File: src/rtl/mem_pkg.sv
// Shared encodings for the MEM-stage RAM access controller.
package mem_pkg;

  localparam logic [1:0] SIZE_WORD = 2'b00;
  localparam logic [1:0] SIZE_HALF = 2'b01;
  localparam logic [1:0] SIZE_BYTE = 2'b10;

  localparam logic [1:0] CAUSE_NONE     = 2'b00;
  localparam logic [1:0] CAUSE_INVALID  = 2'b01;
  localparam logic [1:0] CAUSE_MISALIGN = 2'b10;

  typedef enum logic [1:0] {
    IDLE    = 2'b00,
    RD_WAIT = 2'b01,
    DONE    = 2'b10
  } stateT;

  // The reserved size code behaves as a word access everywhere.
  function automatic logic [1:0] normSize(input logic [1:0] size);
    return (size == 2'b11) ? SIZE_WORD : size;
  endfunction

endpackage

File: src/rtl/lane_align.sv
// Byte-lane steering: load extract/extend and sub-word store merge.
module lane_align
  import mem_pkg::*;
#(
  parameter int DATA_W = 32
) (
  input  logic [DATA_W-1:0] ldWord,
  input  logic [DATA_W-1:0] stOld,
  input  logic [DATA_W-1:0] stNew,
  input  logic [1:0]        size,
  input  logic [1:0]        offset,
  input  logic              signExt,
  output logic [DATA_W-1:0] ldData,
  output logic [DATA_W-1:0] stWord
);

  localparam int NUM_LANES = DATA_W / 8;

  logic [DATA_W-1:0]    shifted;
  logic [DATA_W-1:0]    repl;
  logic [NUM_LANES-1:0] laneHit;

  assign shifted = ldWord >> {offset, 3'b000};

  always_comb begin
    ldData = shifted;
    repl   = stNew;
    case (size)
      SIZE_BYTE: begin
        ldData = {{(DATA_W-8){signExt & shifted[7]}}, shifted[7:0]};
        repl   = {NUM_LANES{stNew[7:0]}};
      end
      SIZE_HALF: begin
        ldData = {{(DATA_W-16){signExt & shifted[15]}}, shifted[15:0]};
        repl   = {(NUM_LANES/2){stNew[15:0]}};
      end
      default: begin
        ldData = ldWord;
        repl   = stNew;
      end
    endcase
  end

  // New data is replicated across all lanes; the hit mask picks which land.
  for (genvar k = 0; k < NUM_LANES; k++) begin : gLane
    localparam logic [1:0] LANE = 2'(k);
    assign laneHit[k] = (size != SIZE_BYTE && size != SIZE_HALF) ||
                        (size == SIZE_BYTE && offset == LANE) ||
                        (size == SIZE_HALF && offset[1] == LANE[1]);
    assign stWord[8*k +: 8] = laneHit[k] ? repl[8*k +: 8] : stOld[8*k +: 8];
  end

endmodule

File: src/rtl/mem_access_ctrl.sv
// MEM-stage sequencer to the synchronous data RAM: loads, stores, RMW and faults.
module mem_access_ctrl
  import mem_pkg::*;
#(
  parameter int ADDR_W = 11,
  parameter int DATA_W = 32
) (
  input  logic              clk,
  input  logic              rst,
  input  logic              memRead,
  input  logic              memWrite,
  input  logic [1:0]        dataSize,
  input  logic              signExt,
  input  logic [ADDR_W-1:0] physicalAddr,
  input  logic              invalidAddr,
  input  logic [1:0]        byteOffset,
  input  logic [DATA_W-1:0] wrData,
  output logic [DATA_W-1:0] rdData,
  output logic              stall,
  output logic              memFault,
  output logic [1:0]        faultCause,
  output logic              ramEn,
  output logic              ramWe,
  output logic [ADDR_W-1:0] ramAddr,
  output logic [DATA_W-1:0] ramWdata,
  input  logic [DATA_W-1:0] ramRdata
);

  stateT state, nextState;

  logic [ADDR_W-1:0] rAddr;
  logic [1:0]        rSize;
  logic [1:0]        rOff;
  logic              rSext;
  logic [DATA_W-1:0] rData;
  logic              rStore;

  logic [1:0]        sizeN;
  logic              req, isStore, misalign, fault;
  logic              accept, ldCapture;
  logic [1:0]        causeNext;
  logic [DATA_W-1:0] ldData, mergedWord;

  assign sizeN    = normSize(dataSize);
  assign req      = memRead | memWrite;
  assign isStore  = memWrite;
  assign misalign = (sizeN == SIZE_HALF && byteOffset[0]) ||
                    (sizeN == SIZE_WORD && byteOffset != 2'b00);
  assign fault    = invalidAddr | misalign;

  lane_align #(.DATA_W(DATA_W)) uAlign (
    .ldWord  (ramRdata),
    .stOld   (ramRdata),
    .stNew   (rData),
    .size    (rSize),
    .offset  (rOff),
    .signExt (rSext),
    .ldData  (ldData),
    .stWord  (mergedWord)
  );

  // Outputs are held quiet while reset is asserted so a dropped merge never writes.
  always_comb begin
    nextState = state;
    stall     = 1'b0;
    memFault  = 1'b0;
    ramEn     = 1'b0;
    ramWe     = 1'b0;
    ramAddr   = '0;
    ramWdata  = '0;
    accept    = 1'b0;
    ldCapture = 1'b0;
    causeNext = faultCause;
    if (!rst) begin
      case (state)
        IDLE: begin
          if (req) begin
            if (fault) begin
              memFault  = 1'b1;
              causeNext = invalidAddr ? CAUSE_INVALID : CAUSE_MISALIGN;
            end else if (isStore && sizeN == SIZE_WORD) begin
              ramEn    = 1'b1;
              ramWe    = 1'b1;
              ramAddr  = physicalAddr;
              ramWdata = wrData;
            end else begin
              ramEn     = 1'b1;
              ramAddr   = physicalAddr;
              stall     = 1'b1;
              accept    = 1'b1;
              nextState = RD_WAIT;
            end
          end
        end
        RD_WAIT: begin
          stall     = 1'b1;
          nextState = DONE;
          if (rStore) begin
            ramEn    = 1'b1;
            ramWe    = 1'b1;
            ramAddr  = rAddr;
            ramWdata = mergedWord;
          end else begin
            ldCapture = 1'b1;
          end
        end
        DONE: nextState = IDLE;
        default: nextState = IDLE;
      endcase
    end
  end

  always_ff @(posedge clk or posedge rst) begin
    if (rst) begin
      state      <= IDLE;
      rAddr      <= '0;
      rSize      <= SIZE_WORD;
      rOff       <= '0;
      rSext      <= 1'b0;
      rData      <= '0;
      rStore     <= 1'b0;
      rdData     <= '0;
      faultCause <= CAUSE_NONE;
    end else begin
      state      <= nextState;
      faultCause <= causeNext;
      if (accept) begin
        rAddr  <= physicalAddr;
        rSize  <= sizeN;
        rOff   <= byteOffset;
        rSext  <= signExt;
        rData  <= wrData;
        rStore <= isStore;
      end
      if (ldCapture) rdData <= ldData;
    end
  end

endmodule

File: config.mk
export PLATFORM = ihp-sg13g2
export DESIGN_NAME = mem_access_ctrl
export DESIGN_NICKNAME = d
export VERILOG_FILES = /design/src/rtl/mem_pkg.sv /design/src/rtl/lane_align.sv /design/src/rtl/mem_access_ctrl.sv
export SDC_FILE = /design/constraint.sdc
export NUM_CORES = 1
export LEC_CHECK = 0
export ABC_AREA = 0
export BUFFER_PORTS_ARGS = -buffer_cell sg13g2_buf_4
export CAP_MARGIN = 20
export CORE_ASPECT_RATIO = 0.6
export CORE_MARGIN = 20
export CORE_UTILIZATION = 49
export CTS_BUF_LIST = sg13g2_buf_8
export DETAILED_ROUTE_END_ITERATION = 6
export GPL_ROUTABILITY_DRIVEN = 0
export PLACE_DENSITY = 0.88
export SLEW_MARGIN = 25
export SYNTH_ARGS = -nofsm -noshare
export SYNTH_HDL_FRONTEND = slang
export SYNTH_SLANG_ARGS = --single-unit
export TNS_END_PERCENT = 1
File: constraint.sdc
create_clock -name clk -period 1.9 [get_ports clk]
set_input_delay 0.19 -clock clk [delete_from_list [all_inputs] [get_ports clk]]
set_output_delay 0.19 -clock clk [all_outputs]
set_load 0.02 [all_outputs]
File: ihp-sg13g2_excerpts/config.mk
# From ihp-sg13g2/config.mk (excerpt)
# The design's config.mk overrides what is set with ?=.
export DONT_USE_CELLS += \
sg13g2_lgcp_1 \
sg13g2_sighold \
sg13g2_slgcp_1 \
sg13g2_dfrbp_2
export MIN_ROUTING_LAYER    ?= Metal2
export MAX_ROUTING_LAYER    ?= Metal5
File: ihp-sg13g2_excerpts/tech.lef
# From ihp-sg13g2/lef/sg13g2_tech.lef (excerpt)
LAYER Metal1
  TYPE ROUTING ;
  DIRECTION HORIZONTAL ;
  PITCH 0.42 ;
  WIDTH 0.16 ;
END Metal1
LAYER Metal2
  TYPE ROUTING ;
  DIRECTION VERTICAL ;
  PITCH 0.48 ;
  WIDTH 0.20 ;
END Metal2
LAYER Metal3
  TYPE ROUTING ;
  DIRECTION HORIZONTAL ;
  PITCH 0.42 ;
  WIDTH 0.20 ;
END Metal3
LAYER Metal4
  TYPE ROUTING ;
  DIRECTION VERTICAL ;
  PITCH 0.48 ;
  WIDTH 0.20 ;
END Metal4
LAYER Metal5
  TYPE ROUTING ;
  DIRECTION HORIZONTAL ;
  PITCH 0.42 ;
  WIDTH 0.20 ;
END Metal5
# From ihp-sg13g2/lef/sg13g2_stdcell.lef (excerpt)
SITE CoreSite
  CLASS CORE ;
  SIZE 0.48 BY 3.78 ;
END CoreSite
File: ihp-sg13g2_excerpts/setRC.tcl
# From ihp-sg13g2/setRC.tcl (excerpt)
# Resistance in kohm and capacitance in pF, per um of wire. Final timing uses extracted values instead.
set_layer_rc -layer Metal2 -resistance 2.53519E-03 -capacitance 1.69121E-04
set_layer_rc -layer Metal3 -resistance 1.54329E-03 -capacitance 1.82832E-04
set_layer_rc -layer Metal4 -resistance 6.31424E-04 -capacitance 1.66454E-04
set_layer_rc -layer Metal5 -resistance 6.84051E-04 -capacitance 8.57431E-05
set_wire_rc -signal -resistance 2.07259E-03 -capacitance 1.73072E-04
set_wire_rc -clock -resistance 2.48603E-03 -capacitance 1.44812E-04
File: ihp-sg13g2_excerpts/cells.lib
/* Excerpt of the cell library that the flow read, with its values unchanged. It holds, for a
   selection of cell families, the type with the most instances after synthesis of run 1. It also
   covers part of the worst setup path after synthesis of run 1. Some of that path's arcs have their
   delay table, with only the index points near the path's slews and loads. Further tables are
   examples, with their first few index points only. Everything else is left out. */
/* ihp-sg13g2/lib/sg13g2_stdcell_typ_1p20V_25C.lib */
library (sg13g2_stdcell_typ_1p20V_25C) {
  delay_model : table_lookup;
  capacitive_load_unit (1,pf);
  leakage_power_unit : "1pW";
  time_unit : "1ns";
  voltage_unit : "1V";
  nom_temperature : 25;
  nom_voltage : 1.2;
  operating_conditions (sg13g2_stdcell_typ_1p20V_25C) {
    process : 1;
    temperature : 25;
    voltage : 1.2;
  }
  power_lut_template (POWER_7x7ds1) {
    variable_1 : input_transition_time;
    variable_2 : total_output_net_capacitance;
  }
  lu_table_template (TIMING_DELAY_7x7ds1) {
    variable_1 : input_net_transition;
    variable_2 : total_output_net_capacitance;
  }
  power_lut_template (passive_POWER_7x1ds1) {
    variable_1 : input_transition_time;
  }
  cell (sg13g2_a22oi_1) {
    area : 10.8486;
    cell_leakage_power : 138.865;
    pin (Y) {
      direction : "output";
      function : "!((A1*A2)+(B1*B2))";
    }
    pin (A1) {
      direction : "input";
      capacitance : 0.00310361;
    }
    pin (A2) {
      direction : "input";
      capacitance : 0.00309569;
    }
    pin (B1) {
      direction : "input";
      capacitance : 0.00303787;
    }
    pin (B2) {
      direction : "input";
      capacitance : 0.00301539;
    }
  }
  cell (sg13g2_dfrbpq_1) {
    area : 48.9888;
    cell_leakage_power : 510.516;
    pin (Q) {
      direction : "output";
      function : "IQ";
    }
    pin (CLK) {
      direction : "input";
      capacitance : 0.00276968;
      internal_power () {
        rise_power (passive_POWER_7x1ds1) {
          index_1 ("0.0186, 0.0966, 0.174");
          values ( \
            "0.0110468, 0.0106605, 0.0106869" \
          );
        }
      }
    }
    pin (D) {
      direction : "input";
      capacitance : 0.00141962;
    }
    pin (RESET_B) {
      direction : "input";
      capacitance : 0.00508666;
    }
    ff (IQ,IQN) {
      clear : "RESET_B'";
      clocked_on : "CLK";
      next_state : "D";
    }
  }
  cell (sg13g2_inv_1) {
    area : 5.4432;
    cell_leakage_power : 63.0032;
    pin (Y) {
      direction : "output";
      function : "!(A)";
      timing () {
        related_pin : "A";
        timing_sense : negative_unate;
        timing_type : combinational;
        cell_rise (TIMING_DELAY_7x7ds1) {
          index_1 ("0.0186, 0.0966, 0.174");
          index_2 ("0.18, 0.3");
          values ( \
            "0.518173, 0.849492", \
            "0.563548, 0.894211", \
            "0.604919, 0.93662" \
          );
        }
      }
    }
    pin (A) {
      direction : "input";
      capacitance : 0.00286745;
    }
  }
  cell (sg13g2_mux2_1) {
    area : 18.144;
    cell_leakage_power : 246.339;
    pin (X) {
      direction : "output";
      function : "(!S*A0)+(S*A1)";
      internal_power () {
        related_pin : "S";
        rise_power (POWER_7x7ds1) {
          index_1 ("0.0186, 0.0966, 0.174");
          index_2 ("0.001, 0.0234");
          values ( \
            "0.00907677, 0.00945737", \
            "0.00898543, 0.00934673", \
            "0.00895423, 0.00924473" \
          );
        }
      }
    }
    pin (A0) {
      direction : "input";
      capacitance : 0.00278055;
    }
    pin (A1) {
      direction : "input";
      capacitance : 0.00288461;
    }
    pin (S) {
      direction : "input";
      capacitance : 0.00505031;
    }
  }
  cell (sg13g2_o21ai_1) {
    area : 9.072;
    pin (Y) {
      direction : "output";
      function : "!((A1+A2)*B1)";
      timing () {
        related_pin : "A2";
        timing_sense : negative_unate;
        timing_type : combinational;
        cell_fall (TIMING_DELAY_7x7ds1) {
          index_1 ("1.263, 2.5074");
          index_2 ("0.001, 0.0234");
          values ( \
            "0.119384, 0.412472", \
            "0.127418, 0.532428" \
          );
        }
      }
    }
    pin (A1) {
      direction : "input";
      capacitance : 0.00337155;
    }
    pin (A2) {
      direction : "input";
      capacitance : 0.0033406;
    }
    pin (B1) {
      direction : "input";
      capacitance : 0.00320963;
    }
  }
}
### Yosys cells after proc, flatten, opt, wreduce, memory -nomap -nowiden

Cells that the tools add are included.

| word-level totals | value |
|---|---|
| register bits | 85 |
| input port bits | 85 |
| output and inout bits | 81 |
| word-level logic and storage cells | 101 |

| cells by class | value |
|---|---|
| equal/unequal tests | 13 |
| shift-type cells | 1 |
| muxes and demuxes | 47 |
| bitwise gates (word level) | 6 |
| reductions and logical operators | 25 |

Operators with widths:

| operator | count |
|---|---|
| 32-bit case mux with 2 select lines | 3 |
| 32-bit two-way mux | 5 |
| 11-bit two-way mux | 4 |
| 8-bit two-way mux | 4 |
| 32-bit by 5-bit right shift with 16-bit output | 1 |
| 11-bit case mux with 2 select lines | 1 |
| 1-bit two-way mux | 21 |
| 1-bit logical AND | 10 |
| 2-bit two-way mux | 5 |
| 1-bit logical OR | 9 |
| 2-bit by 1-bit equality test with 1-bit output, second input constant | 4 |
| 2-bit equality test, second input constant | 4 |
| 2-bit != test, second input constant | 4 |
| 4-bit AND reduction | 2 |
| 2-bit logical NOT | 3 |
| 1-bit case mux with 2 select lines | 3 |
| 2-bit case mux with 2 select lines | 1 |
| 1-bit AND | 2 |
| 2-bit by 1-bit != test with 1-bit output, second input constant | 1 |
| 1-bit inverter | 2 |
| 1-bit OR | 2 |
| 2-bit nonzero test | 1 |

### Logic depth before layout (Yosys ltp)

Gate-level depths: netlist of run 1.

| logic depth | value |
|---|---|
| depth after elaboration | 10 |
| mapped depth | 9 |

### Hierarchy

A second synthesis of run 1 with hierarchy kept.

| unflattened totals | value |
|---|---|
| cell total of the unflattened synthesis | 557 |
| area total of the unflattened synthesis | 9720.7 µm² |

By module, submodules not included:

| module | instances | cells each | area each (µm²) | seq. area each (µm²) |
|---|---|---|---|---|
| mem_access_ctrl | 1 | 312 | 6876.7 | 4164.0 |
| lane_align | 1 | 245 | 2844.0 | 0.0 |

### Least setup slack after synthesis of run 1

OpenSTA, ideal clock, no wires.

| path | value |
|---|---|
| path kind | input to register |
| start | in rst |
| end | reg state[0] |
| setup time | 0.176 ns |
| arrival | 1.545 ns |
| data required time | 1.724 ns |
| setup slack | 0.178 ns |
| cell stages on the path | 2 |
| buffers on the path | 0 |
| path through | inv_1 o21ai_1 |

| on the way | value |
|---|---|
| cells in the longest elaborated chain, start to end | 2 |

Ends and longest elaborated chain:

| element | RTL line | source |
|---|---|---|
| from (decl) | mem_access_ctrl.sv:9 | `input logic rst,` |
| 1-bit inverter (no line) | -- |  |
| 4-bit AND reduction (no line) | -- |  |
| to (signal assigned) | mem_access_ctrl.sv:125 | `state <= nextState;` |
| to (decl) | mem_access_ctrl.sv:29 | `stateT state, nextState;` |

Every way passes these cells.
A chain may end at the register's enable or synchronous reset.

### Final worst setup path of run 1

| path | value |
|---|---|
| start | reg rSize[1] |
| end | out ramWdata[3] |

| on the way | value |
|---|---|
| cells in the longest elaborated chain, start to end | 8 |
| elaborated cells on any way between the ends | 13 |
| those cells by class | eq/ne: 4; mux: 4; reduce/logical: 5 |

Ends and longest elaborated chain:

| element | RTL line | source |
|---|---|---|
| from (decl) | mem_access_ctrl.sv:32 | `logic [1:0] rSize;` |
| from (signal assigned) | mem_access_ctrl.sv:129 | `rSize <= sizeN;` |
| 2-bit != test (tied with other cells) | lane_align.sv:47 | `assign laneHit[k] = (size != SIZE_BYTE && size != SIZE_HALF) \|\|` |
| 1-bit logical AND, on equally long branches | lane_align.sv:47, lane_align.sv:48 |  |
| 1-bit logical OR | lane_align.sv:47 |  |
| 1-bit logical OR * | lane_align.sv:48 | `(size == SIZE_BYTE && offset == LANE) \|\|` |
| 8-bit two-way mux * | lane_align.sv:50 | `assign stWord[8*k +: 8] = laneHit[k] ? repl[8*k +: 8] : stOld[8*k +: 8];` |
| 32-bit two-way mux * | mem_access_ctrl.sv:98 | `if (rStore) begin` |
| 32-bit case mux with 2 select lines * | mem_access_ctrl.sv:75 | `case (state)` |
| 32-bit two-way mux * | mem_access_ctrl.sv:74 | `if (!rst) begin` |
| to (decl) | mem_access_ctrl.sv:25 | `output logic [DATA_W-1:0] ramWdata,` |

Mark *: on every way between the ends. The rest lies on a longest branch, timed or not.

### Cells and area after synthesis of run 1, for the excerpt's cell types

Cells by type:

| cell | count | total area (µm²) |
|---|---|---|
| mux2_1 | 106 | 1923.3 |
| dfrbpq_1 | 85 | 4164.0 |
| a22oi_1 | 71 | 770.3 |
| inv_1 | 53 | 288.5 |
| o21ai_1 | 11 | 99.8 |
| other types (23) | 229 | 2119.2 |
| total | 555 | 9365.1 |

### Cell delays on the worst setup path before layout of run 1

OpenSTA, ideal clock, no wires.

| launch | value |
|---|---|
| path kind | input to register |
| arrival at the input port | 0.1900 ns |

Arcs:

| cell | arc | edge in and out | slew at the input (ns) | load capacitance (pF) | cell delay (ns) | arrival at the output (ns) |
|---|---|---|---|---|---|---|
| inv_1 | A -> Y | fall -> rise | 0.0000 | 0.4403 | 1.2263 | 1.4163 |
| o21ai_1 | A2 -> Y | rise -> fall | 1.7752 | 0.0014 | 0.1292 | 1.5455 |

| end of the path | value |
|---|---|
| arrival | 1.5455 ns |
| data required time | 1.7236 ns |
| setup slack | 0.1781 ns |

==> metrics.md, run 1 <==
| Metric | Value |
|---|---|
| Cells after Synth | 555 |
| Initial antenna violation count | 0 |
| WS Path Type | flop to output pin |
| Max-fanout violation count | 1 |
| Failing checks | fanout limit |
| CTS tree | built |
| I/O Buffers | about 170 |
| Vias per cell | between 6 and 7 |
| Final nets | roughly 860 |
| DRC Markers | 0 |
| Final core utilization | about two thirds |
| Comb power frac | about a third |
| Vias | approximately 5000 |
| Top-Level Pins | 166 |
| Critical Path AT | 1.65 ns |
| Max Cap Viol | 0 |
| #FFs+latches synth | 85 |
| Share of layout cells above drive strength 1 | around a quarter |
| Pint | 5230 µW |
| Worst rel slew slack | slightly above 80% |
| Min-Delay Path Class | input port to flop |
| CTS Hold Buffers Added | 0 |
| R2R Path End | rdData[24] |
| Psw | a little over 2000 µW |
| Predominant post-synthesis flop cell | dfrbpq_1 |
| Layout area overhead | 31.3% |
| Max Slew Vio Count | 0 |
| Required time of the critical path | approximately 1.7 ns |
| Overall Global Routing Usage | a little over a tenth |
| Setup violators final | 0 |
| Metal4 usage | less than 1% |
| Ant diodes | 0 |
| Final Hold Fails | 0 |
| Die height | ~150 µm |
| Clock slew at reported path FFs | around 0.030 ns |
| Initial Util | between 50 and 60% |
| Seq/Total Area, Yosys | 44.5% |
| Avg Inst Size Synth | ~17 µm² |
| Final WL | between 20000 and 30000 µm |
| DR WL/cell | between 30 and 40 µm |
| Fmax | between 500 and 600 MHz |
| Number of cell rows | 27 |
| Number of distinct library cells after synthesis | 28 |
| HP Start | memWrite |
| GR Layer Usage Metal2 | between 20% and 30% |
| Worst-Skew Late Latency | ~0.24 ns |
| Cell area power density | 591 nW/µm² |
| Sequential power share | approximately 50% |
| Core box area | 18200 µm² |
| Status | finished, violations left |
| Synth Cell Area | approximately 9400 µm² |
| Sw Ratio | about 28% |
| H-tree levels | 4 |
| Total gr overflow | 0 |
| Clock Power Share | 16.1% |
| Leakage | ~0.47 µW |
| Min-Delay Endpoint | rStore |
| Largest net degree at the start of global routing | 17 |
| R2R Setup Slk | about 0.27 ns |
| Sinks on the clock net | 85 |
| Critical Path Source Type | flop |
| Syn Nets | 640 |
| First-pass GRT wire length | between 30000 and 40000 µm |
| Worst r2r src | state[1] |
| Tcrit/Tclk final | a little over nine tenths |
| FF-to-FF path depth | 6 |
| Critical path endpoint category | output pin |
| Post-route ant nets | 0 |
| CTS root buffer | buf_8 |
| Final min period | approximately 1.8 ns |
| Number of well taps | 0 |
| Peak-usage layer in the global routing report | Metal2 |
| Final Skew | 0.00479 ns |
| Maximum VDD drop | just over 0.009 V |
| Post-DP HPWL | 22000 µm |
| Iter 0 DRT Violations | 358 |
| Hold_ws | ~0.14 ns |
| Die footprint | approximately 32000 µm² |
| First-pass DRT Iterations | 5 |
| Die X | around 220 µm |
| Worst Max-Slew Pin Slew | approximately 0.45 ns |
| Grt Metal3 use | 19.1% |
| TritonCTS Buffers | 17 |
| CTS Buffer Depth | 2 |
| Synth warnings | 1 |
| Worst hold path depth | 3 |
| Vias in the first global route | just over 5000 |
| Crit path max fanout | 8 |
-- power groups by stage --
| stage | logic [µW] | registers, µW | clock network [µW] |
|---|---|---|---|
| 6_report | 2520 | 3580 | 1170 |
| 2_1_floorplan | 1520 | 3610 | 0 |
| 3_5_place_dp | 2430 | 3590 | 0 |
| 5_1_grt | 2670 | 3630 | 1240 |
| 3_3_place_gp | 2360 | 3570 | 0 |
| 4_1_cts | 2460 | 3580 | 1180 |
-- metal layers --
layer	up-vias	part of all wire, %	wire length (µm)
Metal5	-	0.14	37
Metal2	2382	46	12200
Metal4	4	4.3	1150
Metal1	2455	-	-
Metal3	179	49	13100
-- cell usage after synthesis, types with 2 or more instances --
cell type / number / area share (%)
dfrbpq_1: 85 / 44
nor2b_1: 5 / 0.48
a21o_1: 2 / 0.27
and2_1: 9 / 0.87
nand2_1: 48 / 3.7
a21oi_2: 2 / 0.31
o21ai_1: 11 / 1.1
inv_1: 53 / 3.1
buf_1: 16 / 1.2
and3_1: 2 / 0.27
or2_1: 4 / 0.39
buf_8: 6 / 1.5
nand3_1: 36 / 3.5
nor2_1: 25 / 1.9
a21oi_1: 36 / 3.5
nand2b_1: 8 / 0.77
buf_4: 9 / 1.4
nand3b_1: 2 / 0.27
a22oi_1: 71 / 8.2
mux2_1: 106 / 21
xnor2_1: 2 / 0.31
buf_2: 11 / 1.1
-- placed cells by master (no fill, tap or decap), types with 8 or more instances in the layout --
| cell type | count |
|---|---|
| nand2_1 | 48 |
| a22oi_1 | 71 |
| mux2_1 | 106 |
| buf_1 | 64 |
| nand2b_1 | 8 |
| buf_4 | 165 |
| buf_8 | 17 |
| nand3_1 | 36 |
| a21oi_1 | 35 |
| and2_1 | 9 |
| o21ai_1 | 11 |
| dfrbpq_1 | 85 |
| inv_1 | 64 |
| nor2_1 | 25 |
| buf_2 | 9 |
-- worst max path at each step --
stage / from / to / cells after the start
final: rSize[1] / ramWdata[3] / 8
after global routing: rSize[1] / ramWdata[11] / 8
after CTS: rSize[1] / ramWdata[8] / 8
after detailed placement: rSize[1] / ramWdata[8] / 8
after global placement: state[0] / ramWdata[5] / 8
after floorplan: rst / faultCause[0] / 1
-- critical path, cell delays in order, from the launching register on --
cell,delay (ns)
dfrbpq_1,0.27
buf_2,0.18
nor2b_1,0.10
a22oi_1,0.11
buf_1,0.27
mux2_1,0.24
a22oi_1,0.10
inv_1,0.06
buf_4,0.09
-- area by class of cell --
cell class,instances,area (µm²)
clock inverters,11,59.9
clock buffers,17,401
fillers,842,5870
inverters,53,288
multi-input cells,375,4450
repair buffers,238,2940
flip-flops and latches,85,4160
-- stage by stage --
stage | setup TNS (ns) | cells | total power (µW) | setup WS, ns | cell area (µm²)
after floorplan | 0 | 555 | 5130 | 0.00766 | 9370
after global placement | 0 | 746 | 5920 | 0.383 | 11800
after detailed placement | 0 | 746 | 6020 | 0.298 | 11800
after CTS | 0 | 774 | 7210 | 0.0240 | 12200
after global routing | -0.00424 | 779 | 7540 | -0.00306 | 12300
final | 0 | 779 | 7270 | 0.0558 | 12300
-- registers in the layout (all words and copies together), names as in the netlist --
register    flops
rData          32
rSext           1
rAddr          11
rOff            2
state           2
rdData         32
rSize           2
rStore          1
faultCause      2
-- cells by family (layout without fill, tap and decap cells) --
kind of cell,count (synthesis),after routing,synth area share [%]
AO/OA/AOI/OAI,123,123,13.5
XOR/XNOR,2,2,0.310
buffers and inverters,95,319,8.29
flip-flops,85,85,44.5
multiplexers,106,106,20.5
AND/OR/NAND/NOR,144,144,12.9
-- timing repair --
action,in CTS,in global routing
setup buffers,0,5
resized for setup,0,5
setup endpoints to repair,0,20
Power figures use the tool's default switching activity.
==> inputs of run 2 (changes only) <==
--- a/config.mk
+++ b/config.mk
@@ -14,7 +14,7 @@
 export CTS_BUF_LIST = sg13g2_buf_8
 export DETAILED_ROUTE_END_ITERATION = 6
 export GPL_ROUTABILITY_DRIVEN = 0
-export PLACE_DENSITY = 0.88
+export PLACE_DENSITY = 0.79
 export SLEW_MARGIN = 25
 export SYNTH_ARGS = -nofsm -noshare
 export SYNTH_HDL_FRONTEND = slang
==> metrics.md, run 2 (synthesized netlist as in run 1, its figures left out) <==
| Metric | Value |
|---|---|
| Status | finished, violations left (unchanged) |
| Failing checks | fanout limit (unchanged) |
| DRC Markers | 0 (unchanged) |
| Worst r2r src | rOff[1] (was state[1]) |
| Clock slew at reported path FFs | 0.03 ns (about the same) |
| Final nets | 858 (was 855) |
| # fillers | 872 (was 842) |
| Crit path from | state[0] (was rSize[1]) |
| Overall Global Routing Usage | 10.7% (was 10.9%) |
| Critical-path cell list | inv_1 > nor4_1 > buf_2 > buf_2 > buf_1 > a22oi_1 > inv_1 > buf_4 (was buf_2 > nor2b_1 > a22oi_1 > buf_1 > mux2_1 > a22oi_1 > inv_1 > buf_4) |
| CP bufs+invs | 6 (was 4) |
| Pint | 5240 µW (was 5230 µW) |
| Area occupied by multi-input gates | 4430 µm² (was 4450 µm²) |
| CTS Buffer Depth | 2 (unchanged) |
| Layout area overhead | 31.6% (was 31.3%) |
| Leakage | 0.469 µW (was 0.474 µW) |
| R2R Setup Slk | 0.38 ns (was 0.27 ns) |
| Clock Power Share | 16.0% (was 16.1%) |
| Final std cells w/o fill | 782 (was 779) |
| CP max stage delay | 0.26 ns (was 0.27 ns) |
| First-pass DRT Iterations | 5 (unchanged) |
| Core box area | 18200 µm² (unchanged) |
| Critical Path Source Type | flop (unchanged) |
| Total gr overflow | 0 (unchanged) |
| Critical path endpoint category | output pin (unchanged) |
| Placed insts | 752 (was 746) |
| Final Hold Fails | 0 (unchanged) |
| Largest net degree at the start of global routing | 17 (unchanged) |
| Iter 0 DRT Violations | 280 (was 358) |
| Psw | 2000 µW (was 2030 µW) |
| Most common cell after layout, fill and taps aside | buf_4 (unchanged) |
| Largest registers | rData (32), rdData (32), rAddr (11) (unchanged) |
| Tcrit/Tclk final | 95.3% (was 97.1%) |
| Fmax | 552 MHz (was 542 MHz) |
| FF-to-FF path depth | 7 (was 6) |
| First-pass GRT wire length | 38700 µm (was 38800 µm) |
| H-tree levels | 4 (unchanged) |
| Vias per cell | 6.35 (was 6.44) |
| Max Slew Vio Count | 0 (unchanged) |
| Vias in the first global route | 5228 (was 5108) |
| WS Path Type | flop to output pin (unchanged) |
| Post-route ant nets | 0 (unchanged) |
| Crit path max fanout | 8 (unchanged) |
| Commonest non-fill, non-tap cells in the layout | 166 x buf_4, 106 x mux2_1, 85 x dfrbpq_1 (was 165 x buf_4, 106 x mux2_1, 85 x dfrbpq_1) |
| TritonCTS Buffers | 17 (unchanged) |
| Initial antenna violation count | 0 (unchanged) |
| HP Start | physicalAddr[1] (was memWrite) |
| Number of cell rows | 27 (unchanged) |
| Cell family with most CP delay | buffers and inverters (unchanged) |
| Worst-Skew Late Latency | 0.23 ns (was 0.24 ns) |
| DR WL/cell | 33.2 µm (was 34.0 µm) |
| Max-fanout violation count | 1 (unchanged) |
| Hold_ws | 0.155 ns (was 0.144 ns) |
| Worst Max-Slew Pin Slew | 0.401 ns (was 0.450 ns) |
| Sw Ratio | 27.6% (was 28.0%) |
| PnR worst setup slack | 0.0900 ns (was 0.0558 ns) |
| Worst hold path depth | 2 (was 3) |
| Ant diodes | 0 (unchanged) |
| Number of well taps | 0 (unchanged) |
| Min-Delay Path Class | input port to flop (unchanged) |
| Initial Util | 51.5% (unchanged) |
| Comb power frac | 34.7% (about the same) |
| Top-Level Pins | 166 (unchanged) |
| Final min period | 1.81 ns (was 1.84 ns) |
| Required time of the critical path | 1.71 ns (about the same) |
| Cell area power density | 587 nW/µm² (was 591 nW/µm²) |
| Pre-CTS setup slack | 0.275 ns (was 0.298 ns) |
| Max Cap Viol | 0 (unchanged) |
| Setup violators final | 0 (unchanged) |
| Sinks on the clock net | 85 (unchanged) |
| CTS Hold Buffers Added | 0 (unchanged) |
| CTS tree | built (unchanged) |
| Final WL | 26000 µm (was 26500 µm) |
| Share of layout cells above drive strength 1 | 25.2% (was 25.5%) |
| Final Skew | 0.00410 ns (was 0.00479 ns) |
| Min-Delay Endpoint | rAddr[1] (was rStore) |
| Worst path slowest cell | nor4_1 (was dfrbpq_1) |
| R2R Path End | rdData[12] (was rdData[24]) |
| Sequential cell area | 4160 µm² (unchanged) |
| Die footprint | 32100 µm² (unchanged) |
| CTS root buffer | buf_8 (unchanged) |
| Critical Path AT | 1.62 ns (was 1.65 ns) |
| Worst rel slew slack | 84.0% (was 82.1%) |
| Die X | 219 µm (unchanged) |
| Post-DP HPWL | 21500 µm (was 22000 µm) |
| Maximum VDD drop | 0.0147 V (was 0.00919 V) |
| Die height | 147 µm (unchanged) |
| Final core utilization | 67.8% (was 67.7%) |
| I/O Buffers | 165 (unchanged) |
| Sequential power share | 49.3% (about the same) |
| Vias | 4969 (was 5020) |
## run 2: cell count changes in the layout (fill, tap and decap cells not counted), sizes merged
cell  change
buf       +3
## run 2: routing by layer
layer | global-route usage (%) | wire length, µm
Metal2 | 24.3 | 12300
Metal5 | 0.204 | 128
Metal3 | 18.6 | 12600
Metal4 | 0.0833 | 910
## run 2: through the flow
step / total power [µW] / TNS (ns) / cell area [µm²]
2_1_floorplan: 5130 / 0 / 9370
3_3_place_gp: 5970 / 0 / 11800
3_5_place_dp: 6050 / 0 / 11800
4_1_cts: 7220 / 0 / 12300
5_1_grt: 7530 / -0.000650 / 12300
6_report: 7240 / 0 / 12300
## run 2: worst register-to-register path: cells and delay by family (launching register included)
family,cells,stage delay [ns]
AND/OR/NAND/NOR,2,0.42
flip-flops,1,0.27
buffers and inverters,2,0.38
AO/OA/AOI/OAI,3,0.31
## run 2: area by class of cell
type	instances	area share, %
clock buffer	17	3.25
clock inverter	11	0.486
sequential	85	33.8
timing repair buffer	241	24.2
multi-input combinational	375	36.0
inverter	53	2.34
## run 2: repair_timing
item	CTS	global route
endpoints found under the setup margin	0	19
setup buffers	0	2
gates resized for setup	0	5
## run 2: how the worst max path moves through the flow
stage | endpoint | cells after the start | slack, ns
6_report | ramWdata[9] | 8 | 0.09
5_1_grt | ramWdata[23] | 8 | -0.0007
4_1_cts | ramWdata[31] | 8 | 0.02
3_5_place_dp | ramWdata[31] | 8 | 0.28
3_3_place_gp | ramWdata[1] | 8 | 0.37
2_1_floorplan | faultCause[0] | 1 | 0.008
## run 2: power groups by stage
stage          Clock, µW  Combinational (µW)  Sequential (µW)
6_report            1150                2520             3570
5_1_grt             1230                2670             3620
4_1_cts             1170                2480             3570
3_5_place_dp           0                2470             3580
3_3_place_gp           0                2400             3570
2_1_floorplan          0                1520             3610
==> inputs of run 3 (changes only) <==
--- a/config.mk
+++ b/config.mk
@@ -6,15 +6,15 @@
 export NUM_CORES = 1
 export LEC_CHECK = 0
 export ABC_AREA = 0
-export BUFFER_PORTS_ARGS = -buffer_cell sg13g2_buf_4
 export CAP_MARGIN = 20
 export CORE_ASPECT_RATIO = 0.6
 export CORE_MARGIN = 20
 export CORE_UTILIZATION = 49
 export CTS_BUF_LIST = sg13g2_buf_8
 export DETAILED_ROUTE_END_ITERATION = 6
+export DONT_BUFFER_PORTS = 1
 export GPL_ROUTABILITY_DRIVEN = 0
-export PLACE_DENSITY = 0.79
+export PLACE_DENSITY = 0.69
 export SLEW_MARGIN = 25
 export SYNTH_ARGS = -nofsm -noshare
 export SYNTH_HDL_FRONTEND = slang
==> metrics.md, run 3 (synthesized netlist as in run 1, its figures left out) <==
| Metric | Value |
|---|---|
| Status | finished, violations left (unchanged) |
| Failing checks | fanout limit (unchanged) |
| PnR worst setup slack | 0.0761 ns (was 0.0900 ns) |
| Worst rel slew slack | 85.4% (was 84.0%) |
| CTS Buffer Depth | 2 (unchanged) |
| Core box area | 18200 µm² (unchanged) |
| Die height | 147 µm (unchanged) |
| Tcrit/Tclk final | 96.0% (was 95.3%) |
| Max-fanout violation count | 1 (unchanged) |
| I/O Buffers | 0 (was 165) |
| Total gr overflow | 0 (unchanged) |
| # fillers | 1011 (was 872) |
| Ant diodes | 0 (unchanged) |
| Die X | 219 µm (unchanged) |
| WP depth | 7 (was 8) |
| CP max stage delay | 0.25 ns (was 0.26 ns) |
| Sequential cell area | 4160 µm² (unchanged) |
| FF-to-FF path depth | 7 (unchanged) |
| CTS Hold Buffers Added | 0 (unchanged) |
| CTS root buffer | buf_8 (unchanged) |
| WS Path Type | flop to output pin (unchanged) |
| H-tree levels | 4 (unchanged) |
| Top-Level Pins | 166 (unchanged) |
| Initial antenna violation count | 0 (unchanged) |
| Metal3 WL | 11800 µm (was 12600 µm) |
| HP Start | memWrite (was physicalAddr[1]) |
| Final std cells w/o fill | 611 (was 782) |
| Cell area after layout | 9890 µm² (was 12300 µm²) |
| Largest net degree at the start of global routing | 17 (unchanged) |
| Sinks on the clock net | 85 (unchanged) |
| Clock slew at reported path FFs | 0.03 ns (about the same) |
| Critical Path AT | 1.63 ns (was 1.62 ns) |
| Vias per cell | 7.23 (was 6.35) |
| Setup violators final | 0 (unchanged) |
| Max Cap Viol | 0 (unchanged) |
| Final WL | 24400 µm (was 26000 µm) |
| Most common cell after layout, fill and taps aside | mux2_1 (was buf_4) |
| Critical-path cell list | buf_1 > nor2b_1 > a22oi_1 > buf_2 > mux2_1 > a22oi_1 > inv_1 (was inv_1 > nor4_1 > buf_2 > buf_2 > buf_1 > a22oi_1 > inv_1 > buf_4) |
| Setup TNS | 0 ns (unchanged) |
| Final nets | 687 (was 858) |
| Worst hold path depth | 2 (unchanged) |
| Post-DP HPWL | 20300 µm (was 21500 µm) |
| Final min period | 1.82 ns (was 1.81 ns) |
| CP bufs+invs | 3 (was 6) |
| Iter 0 DRT Violations | 260 (was 280) |
| Worst Max-Slew Pin Slew | 0.365 ns (was 0.401 ns) |
| Placement-stage cell area | 9400 µm² (was 11800 µm²) |
| Max Slew Vio Count | 0 (unchanged) |
| Required time of the critical path | 1.71 ns (about the same) |
| First-pass GRT wire length | 35000 µm (was 38700 µm) |
| Critical Path Source Type | flop (unchanged) |
| Worst r2r src | rOff[0] (was rOff[1]) |
| R2R Setup Slk | 0.36 ns (was 0.38 ns) |
| Min-Delay Endpoint | rStore (was rAddr[1]) |
| Critical path endpoint category | output pin (unchanged) |
| Cell area power density | 677 nW/µm² (was 587 nW/µm²) |
| Final Skew | 0.00477 ns (was 0.00410 ns) |
| Layout area overhead | 5.56% (was 31.6%) |
| Vias | 4415 (was 4969) |
| Metal2 wire length | 11300 µm (was 12300 µm) |
| DRC Markers | 0 (unchanged) |
| R2R Path End | rdData[11] (was rdData[12]) |
| Worst-Skew Late Latency | 0.23 ns (about the same) |
| Pre-CTS setup slack | 0.319 ns (was 0.275 ns) |
| Number of well taps | 0 (unchanged) |
| DR WL/cell | 40.0 µm (was 33.2 µm) |
| Number of cell rows | 27 (unchanged) |
| Min-Delay Path Class | input port to flop (unchanged) |
| Overall Global Routing Usage | 9.96% (was 10.7%) |
| First-pass DRT Iterations | 5 (unchanged) |
| CTS tree | built (unchanged) |
| Share of layout cells above drive strength 1 | 5.56% (was 25.2%) |
| Leakage | 0.572 µW (was 0.469 µW) |
| Metal4 wire length | 1260 µm (was 910 µm) |
| Fmax | 548 MHz (was 552 MHz) |
| Placed insts | 582 (was 752) |
| Crit path max fanout | 8 (unchanged) |
| Most used cell, CP | a22oi_1 |
| Hold_ws | 0.0738 ns (was 0.155 ns) |
| Worst path slowest cell | a22oi_1 (was nor4_1) |
| Commonest non-fill, non-tap cells in the layout | 106 x mux2_1, 85 x dfrbpq_1, 71 x a22oi_1 (was 166 x buf_4, 106 x mux2_1, 85 x dfrbpq_1) |
| Die footprint | 32100 µm² (unchanged) |
| Vias in the first global route | 4440 (was 5228) |
| RSZ-0062 raised after global routing | no |
| Maximum VDD drop | 0.00632 V (was 0.0147 V) |
| Final Hold Fails | 0 (unchanged) |
| TritonCTS Buffers | 17 (unchanged) |
| Largest registers | rData (32), rdData (32), rAddr (11) (unchanged) |
| Area occupied by multi-input gates | 4430 µm² (about the same) |
| Post-route ant nets | 0 (unchanged) |
| Cell family with most CP delay | buffers and inverters (unchanged) |
| Initial Util | 51.5% (unchanged) |
## run 3: routing by layer
metal,share of wire [%],global-route usage (%)
Metal4,5.2,0.472
Metal5,0.29,0
Metal2,46,22.6
Metal3,48,17.4
## run 3: worst max path at each step
stage	endpoint	slack, ns	startpoint
3_3_place_gp	ramWdata[23]	0.37	rSize[1]
3_5_place_dp	ramWdata[21]	0.32	rSize[1]
4_1_cts	ramWdata[21]	0.04	rSize[1]
5_1_grt	ramWdata[17]	0.005	rSize[0]
6_report	ramWdata[17]	0.08	rSize[0]
2_1_floorplan	faultCause[0]	0.008	rst
## run 3: repair_timing
item | CTS | global route
setup buffers | 0 | 1
endpoints found under the setup margin | 0 | 19
resized for setup | 0 | 5
## run 3: cell type report
class	instances	share of cell area, %
sequential	85	42.1
multi-input combinational	375	44.8
clock inverter	11	0.606
clock buffer	17	4.06
timing repair buffer	70	5.50
inverter	53	2.92
## run 3: power breakdown
group | switching (µW) | total (µW) | internal (µW)
Combinational | 864 | 1800 | 934
Sequential | 493 | 3750 | 3260
Clock | 480 | 1150 | 669
Total | 1840 | 6700 | 4860
## run 3: worst reg2reg max path: stages (launching register included)
cell and delay [ns]:
dfrbpq_1 0.27, buf_1 0.23, nor2b_1 0.31, buf_1 0.22
a22oi_1 0.11, nor2_1 0.07, a21oi_1 0.09, a22oi_1 0.11
## run 3: stage by stage
stage,power [µW],util [%]
after CTS,6690,54.3
after detailed placement,5520,51.7
after global placement,5470,51.7
after floorplan,5130,-
final,6700,54.4
after global routing,6970,54.4
